===== src/rtl/ecall_halt_controller_pkg.sv =====
// Shared CPU definitions for the ecall halt path: FSM states, x17 defaults
// and the x17 operand-mux select encodings.
package ecall_halt_controller_pkg;

    typedef enum logic [1:0] {
        ST_RUN    = 2'd0,
        ST_DRAIN  = 2'd1,
        ST_HALTED = 2'd2
    } state_t;

    localparam logic [4:0]  ECALL_REG_DEFAULT = 5'd17;
    localparam logic [31:0] HALT_CODE_DEFAULT = 32'd10;

    localparam logic [1:0] FWD_RF     = 2'd0;
    localparam logic [1:0] FWD_EX_MEM = 2'd1;
    localparam logic [1:0] FWD_MEM_WB = 2'd2;

    // x0 is hardwired, so a write to it can never supply the ecall operand
    function automatic logic rd_hits(input logic [4:0] rd, input logic [4:0] target);
        return (rd != 5'd0) && (rd == target);
    endfunction

endpackage


===== src/rtl/ecall_x17_hazard.sv =====
// x17 operand forwarding select and load-use/ALU-in-EX hazard detection for
// an ecall sitting in ID.
module ecall_x17_hazard
    import ecall_halt_controller_pkg::*;
#(
    parameter logic [4:0] ECALL_REG = ECALL_REG_DEFAULT
) (
    input  logic       id_is_ecall,
    input  logic [4:0] id_ex_rd,
    input  logic       id_ex_reg_write,
    input  logic       id_ex_mem_read,
    input  logic [4:0] ex_mem_rd,
    input  logic       ex_mem_reg_write,
    input  logic       ex_mem_mem_read,
    input  logic [4:0] mem_wb_rd,
    input  logic       mem_wb_reg_write,
    output logic [1:0] x17_fwd_sel,
    output logic       hazard
);

    logic id_ex_hit;
    logic ex_mem_alu_hit;
    logic ex_mem_load_hit;
    logic mem_wb_hit;
    logic unused_id_ex_mem_read;

    assign id_ex_hit       = id_ex_reg_write && rd_hits(id_ex_rd, ECALL_REG);
    assign ex_mem_alu_hit  = ex_mem_reg_write && !ex_mem_mem_read && rd_hits(ex_mem_rd, ECALL_REG);
    assign ex_mem_load_hit = ex_mem_reg_write && ex_mem_mem_read && rd_hits(ex_mem_rd, ECALL_REG);
    assign mem_wb_hit      = mem_wb_reg_write && rd_hits(mem_wb_rd, ECALL_REG);

    // Any writer in EX stalls regardless of load/ALU, so the EX load flag is not needed
    assign unused_id_ex_mem_read = id_ex_mem_read;

    always_comb begin
        x17_fwd_sel = FWD_RF;
        if (ex_mem_alu_hit) begin
            x17_fwd_sel = FWD_EX_MEM;
        end else if (mem_wb_hit) begin
            x17_fwd_sel = FWD_MEM_WB;
        end
    end

    assign hazard = id_is_ecall && (id_ex_hit || ex_mem_load_hit);

endmodule


===== src/rtl/ecall_halt_controller.sv =====
// Ecall handling: counts service ecalls, and on a halt ecall drains the back
// end of the pipeline before latching a sticky halted flag.
module ecall_halt_controller
    import ecall_halt_controller_pkg::*;
#(
    parameter int unsigned DRAIN_CYCLES = 3,
    parameter logic [31:0] HALT_CODE    = HALT_CODE_DEFAULT,
    parameter logic [4:0]  ECALL_REG    = ECALL_REG_DEFAULT
) (
    input  logic        clk,
    input  logic        reset,
    input  logic        id_is_ecall,
    input  logic [4:0]  id_ex_rd,
    input  logic        id_ex_reg_write,
    input  logic        id_ex_mem_read,
    input  logic [4:0]  ex_mem_rd,
    input  logic        ex_mem_reg_write,
    input  logic        ex_mem_mem_read,
    input  logic [4:0]  mem_wb_rd,
    input  logic        mem_wb_reg_write,
    input  logic [31:0] x17_value,
    output logic [1:0]  x17_fwd_sel,
    output logic        stall,
    output logic        flush_if_id,
    output logic        is_halted,
    output logic [31:0] ecall_count,
    output state_t      state_dbg
);

    // A zero-length drain still needs one DRAIN cycle to clear the pipe
    localparam int unsigned DRAIN_EFF = (DRAIN_CYCLES == 0) ? 1 : DRAIN_CYCLES;
    localparam int CNT_W = (DRAIN_EFF > 1) ? $clog2(DRAIN_EFF) : 1;
    localparam logic [CNT_W-1:0] DRAIN_LOAD = CNT_W'(DRAIN_EFF - 1);

    state_t           state;
    logic [CNT_W-1:0] drain_cnt;
    logic             hazard;

    ecall_x17_hazard #(
        .ECALL_REG(ECALL_REG)
    ) u_x17_hazard (
        .id_is_ecall     (id_is_ecall),
        .id_ex_rd        (id_ex_rd),
        .id_ex_reg_write (id_ex_reg_write),
        .id_ex_mem_read  (id_ex_mem_read),
        .ex_mem_rd       (ex_mem_rd),
        .ex_mem_reg_write(ex_mem_reg_write),
        .ex_mem_mem_read (ex_mem_mem_read),
        .mem_wb_rd       (mem_wb_rd),
        .mem_wb_reg_write(mem_wb_reg_write),
        .x17_fwd_sel     (x17_fwd_sel),
        .hazard          (hazard)
    );

    always_ff @(posedge clk or negedge reset) begin
        if (!reset) begin
            state       <= ST_RUN;
            drain_cnt   <= '0;
            ecall_count <= '0;
            is_halted   <= 1'b0;
        end else begin
            unique case (state)
                ST_RUN: begin
                    if (id_is_ecall && !hazard) begin
                        if (x17_value == HALT_CODE) begin
                            state     <= ST_DRAIN;
                            drain_cnt <= DRAIN_LOAD;
                        end else begin
                            ecall_count <= ecall_count + 32'd1;
                        end
                    end
                end
                ST_DRAIN: begin
                    if (drain_cnt == '0) begin
                        state     <= ST_HALTED;
                        is_halted <= 1'b1;
                    end else begin
                        drain_cnt <= drain_cnt - CNT_W'(1);
                    end
                end
                ST_HALTED: begin
                    state     <= ST_HALTED;
                    is_halted <= 1'b1;
                end
                default: begin
                    state     <= ST_RUN;
                    is_halted <= 1'b0;
                end
            endcase
        end
    end

    // Outside RUN the front end is frozen unconditionally; reset low forces both quiet
    assign stall       = reset && ((state == ST_RUN) ? hazard : 1'b1);
    assign flush_if_id = reset && (state != ST_RUN);
    assign state_dbg   = state;

endmodule


===== config.mk =====
export PLATFORM = ihp-sg13g2
export DESIGN_NAME = ecall_halt_controller
export DESIGN_NICKNAME = d
export VERILOG_FILES = /design/src/rtl/ecall_halt_controller_pkg.sv /design/src/rtl/ecall_x17_hazard.sv /design/src/rtl/ecall_halt_controller.sv
export SDC_FILE = /design/constraint.sdc
export NUM_CORES = 1
export LEC_CHECK = 0
export BUFFER_PORTS_ARGS = -buffer_cell sg13g2_buf_2
export CAP_MARGIN = 10
export CORE_ASPECT_RATIO = 1.1
export CORE_MARGIN = 20
export CORE_UTILIZATION = 53
export CTS_CLUSTER_SIZE = 6
export DETAILED_ROUTE_END_ITERATION = 8
export GPL_ROUTABILITY_DRIVEN = 0
export PLACE_DENSITY = 0.87
export SLEW_MARGIN = 15
export SYNTH_ARGS = -nofsm -noshare
export SYNTH_HDL_FRONTEND = slang
export SYNTH_SLANG_ARGS = --single-unit

===== constraint.sdc =====
create_clock -name clk -period 3.4 [get_ports clk]
set_input_delay 0.34 -clock clk [delete_from_list [all_inputs] [get_ports clk]]
set_output_delay 0.34 -clock clk [all_outputs]
set_load 0.01 [all_outputs]

==> summary.txt <==
RUN STATUS
---------------------------------------------------------------------------
Outcome                                                        finished clean

CLOCK NETWORK
---------------------------------------------------------------------------
Cts bufs inserted                                                         9
Insertion delay to the later sink of the worst-skew pair            0.22 ns
Setup bufs post-CTS                                                       0
CTS H-tree lvls                                                           3
Hold Buf Count CTS                                                        0
Number of buffers between clock root and the deepest sink                 2
CTS sink count                                                           37
TritonCTS clock tree                                                   done
Cts repair resizes                                                        0
Buffer type at the clock tree root                                    buf_4
Worst-path clk slew                                                 0.04 ns

YOSYS
---------------------------------------------------------------------------
Number of synthesis warnings                                              1
Yosys top cell by area                                             dfrbpq_1
Most used flip-flop cell after synthesis                           dfrbpq_1
Most numerous cell types in the synthesized netlist            dfrbpq_1, nor4_1, xor2_1, inv_1, nand2_1
Summed instance area of the synthesized netlist                  3570 sq um
Synthesized area per cell                                        17.4 sq um
Top cell type's share of synthesized area                             50.8%
Most numerous cell in the Yosys netlist                            dfrbpq_1
Sequential fraction of the synthesis area                             50.8%
Post-synthesis instance total                                           205
Synth area leaders                                             dfrbpq_1, xor2_1, nor4_1
Distinct cells, synth                                                    26
#FFs+latches synth                                                       37
Synth Net Count                                                         260

SETUP PATH
---------------------------------------------------------------------------
R2r endpoint                                                   ecall_count[28]
Logic depth of the worst register-to-register path                        7
Flop2flop setup slack                                               1.72 ns
Critical path startpoint category                                      flop
Arrival time reported for the critical path endpoint                1.77 ns
Worst Path Class, Setup                                          reg -> reg
CP endpoint kind                                                       flop
Required time of the worst setup path                               3.48 ns
Reg-to-Reg Start                                               ecall_count[3]
Max FO, Critical Path                                                     7

TIMING
---------------------------------------------------------------------------
Endpoints failing setup                                                   0
Skew final                                                       0.00414 ns
Max-fanout violation count                                                0
Setup WS post-layout                                                1.72 ns
Crit path time final                                                1.68 ns
Fmax                                                              0.594 GHz
Slew at the pin with the worst max-slew slack                      0.322 ns
Max Slew Vio Count                                                        0
Setup Total Neg Slack                                                  0 ns
Final Hold Viols                                                          0
Final cycle utilization of the critical path                          49.5%
Setup repair after global routing missed its margin                      no
Worst rel slew slack                                                  87.1%

LAYOUT
---------------------------------------------------------------------------
Area of the multi-input gates                                    1550 sq um
Diodes inserted                                                           0
Fraction of layout instances using a drive strength above 1           32.6%
Number of inserted filler cells in the final layout                     312
Fin nets                                                                367
Combined flip-flop and latch cell area                           1810 sq um
Area growth, synth to finish                                          27.5%

GLOBAL ROUTING
---------------------------------------------------------------------------
Global route total overflow                                               0
Initial antenna violation count                                           0
Combined global-route utilization of all metal layers                 7.81%
Global routing Metal2 resource utilization                            24.6%
Global-route track usage on Metal3                                    8.80%
Metal4 track utilization from global routing                        0.0323%
Global-route wire length before repair                              12.5 mm
Busiest layer in global routing                                      Metal2
Number of global-route vias before repair                              1824
Maximum number of pins on one net before global-route repair              9

DRT
---------------------------------------------------------------------------
Detail-routed net length per standard cell                     26.6 microns
Detailed-route via count                                               1824
DRC errors left                                                           0
WL final                                                            8.33 mm
Drt first-iter violations                                               196
Routed length on Metal3                                             2.68 mm
Number of routed nets with antenna violations                             0
Sum of Metal4 wire segment lengths after detailed routing       165 microns
Metal2 Routed Length                                                5.48 mm
Drt pass-1 iters                                                          4
Number of vias per cell                                                5.83

PLACEMENT
---------------------------------------------------------------------------
DP Wirelength                                                       6.93 mm
Worst-case setup slack after placement                              1.52 ns
Quantity of I/O buffers inserted on ports                                92

POWER AND IR DROP
---------------------------------------------------------------------------
Maximum vdd ir drop                                                 1.76 mV
Leakage component of the power                                       145 nW
Pwr dens                                                        176 nW/um^2

FLOORPLANNING
---------------------------------------------------------------------------
Inserted tap cell count                                                   0
Row count                                                                22
Initial core utilization                                              55.1%
Die width                                                       118 microns
Die Outline Area                                                14900 sq um
Y dimension of the die                                          126 microns
I/O pin count                                                            94
Core area                                                        6470 sq um

WORST HOLD PATH
---------------------------------------------------------------------------
Sink of the worst hold path                                    ecall_count[5]
Hold path cells                                                           1
Origin of the worst min-delay path                             ecall_count[5]
Worst hold-check path type                                       reg -> reg

RUN
---------------------------------------------------------------------------
Max-cap violations                                                        0

==> cell families (layout without fill, tap and decap cells) <==
group,after synthesis,in the layout,share of synthesized area (%)
simple gates,103,103,28.9
compound gates,6,6,1.63
buf+inv,27,135,5.65
flops,37,37,50.8
xor+xnor,32,32,13.0
==> flip-flops by register name (all words and copies together), names as in the netlist <==
register     count
ecall_count     32
is_halted        1
state_dbg        2
drain_cnt        2
==> critical path, stage by stage (launching register included) <==
cell      delay (ns)
dfrbpq_1        0.21
nand4_1         0.19
or2_1           0.20
or3_1           0.21
buf_1           0.14
buf_1           0.16
nor4_1          0.27
xor2_1          0.17
==> area by class of cell <==
class / count / area share (%)
multi-input combinational: 141 / 34.1
inverter: 14 / 1.68
clock inverter: 3 / 0.359
timing repair buffer: 109 / 21.1
clock buffer: 9 / 2.87
sequential: 37 / 39.9
==> how the worst max path moves through the flow <==
stage                               from         endpoint  slack (ns)  depth (start not counted)
after floorplan            x17_value[10]  ecall_count[12]        2.04                          6
after global placement     x17_value[10]  ecall_count[16]        1.67                          8
after detailed placement   x17_value[11]  ecall_count[28]        1.52                          8
after CTS                 ecall_count[3]  ecall_count[28]        1.73                          7
after global routing       x17_value[11]  ecall_count[28]        1.59                          8
final                     ecall_count[3]  ecall_count[28]        1.72                          7
==> cell usage in the layout (no fill, tap or decap), types with 2 or more instances in the layout <==
cell / synthesis / final
nor2b_1: 2 / 2
buf_1: 5 / 17
buf_2: 5 / 92
dfrbpq_1: 37 / 37
o21ai_1: 4 / 4
nand2b_1: 3 / 3
and4_1: 3 / 3
or2_1: 2 / 2
and3_1: 2 / 2
nor4_1: 33 / 33
xnor2_1: 6 / 6
nand3_1: 9 / 9
nand2_1: 14 / 14
buf_4: 3 / 9
and2_1: 4 / 4
nor2_1: 7 / 7
nor3_1: 7 / 7
xor2_1: 26 / 26
nand4_1: 13 / 13
inv_1: 14 / 17
==> where the power goes <==
part / switching, W / internal (W)
Clock: 0.0000939 / 0.0000994
Combinational: 0.0000141 / 0.0000191
Sequential: 0 / 0.000574
Total: 0.000108 / 0.000692
==> per-layer routing <==
| layer | vias up | share of wire [%] |
|---|---|---|
| Metal1 | 978 | - |
| Metal2 | 802 | 66 |
| Metal3 | 44 | 32 |
| Metal4 | 0 | 2.0 |
| Metal5 | - | 0 |
==> metrics by stage <==
step                area, sq um  power, W  hold WS (ns)  std cells  utilization, %
floorplan                  3570  0.000585         0.281        205               -
global placement           4400  0.000612         0.271        301            68.0
detailed placement         4400  0.000613         0.282        301            68.0
CTS                        4550  0.000806         0.294        313            70.3
global route               4550  0.000822         0.300        313            70.3
finish                     4550  0.000800         0.289        313            70.3
No activity file was read; power rests on OpenSTA's default activity.
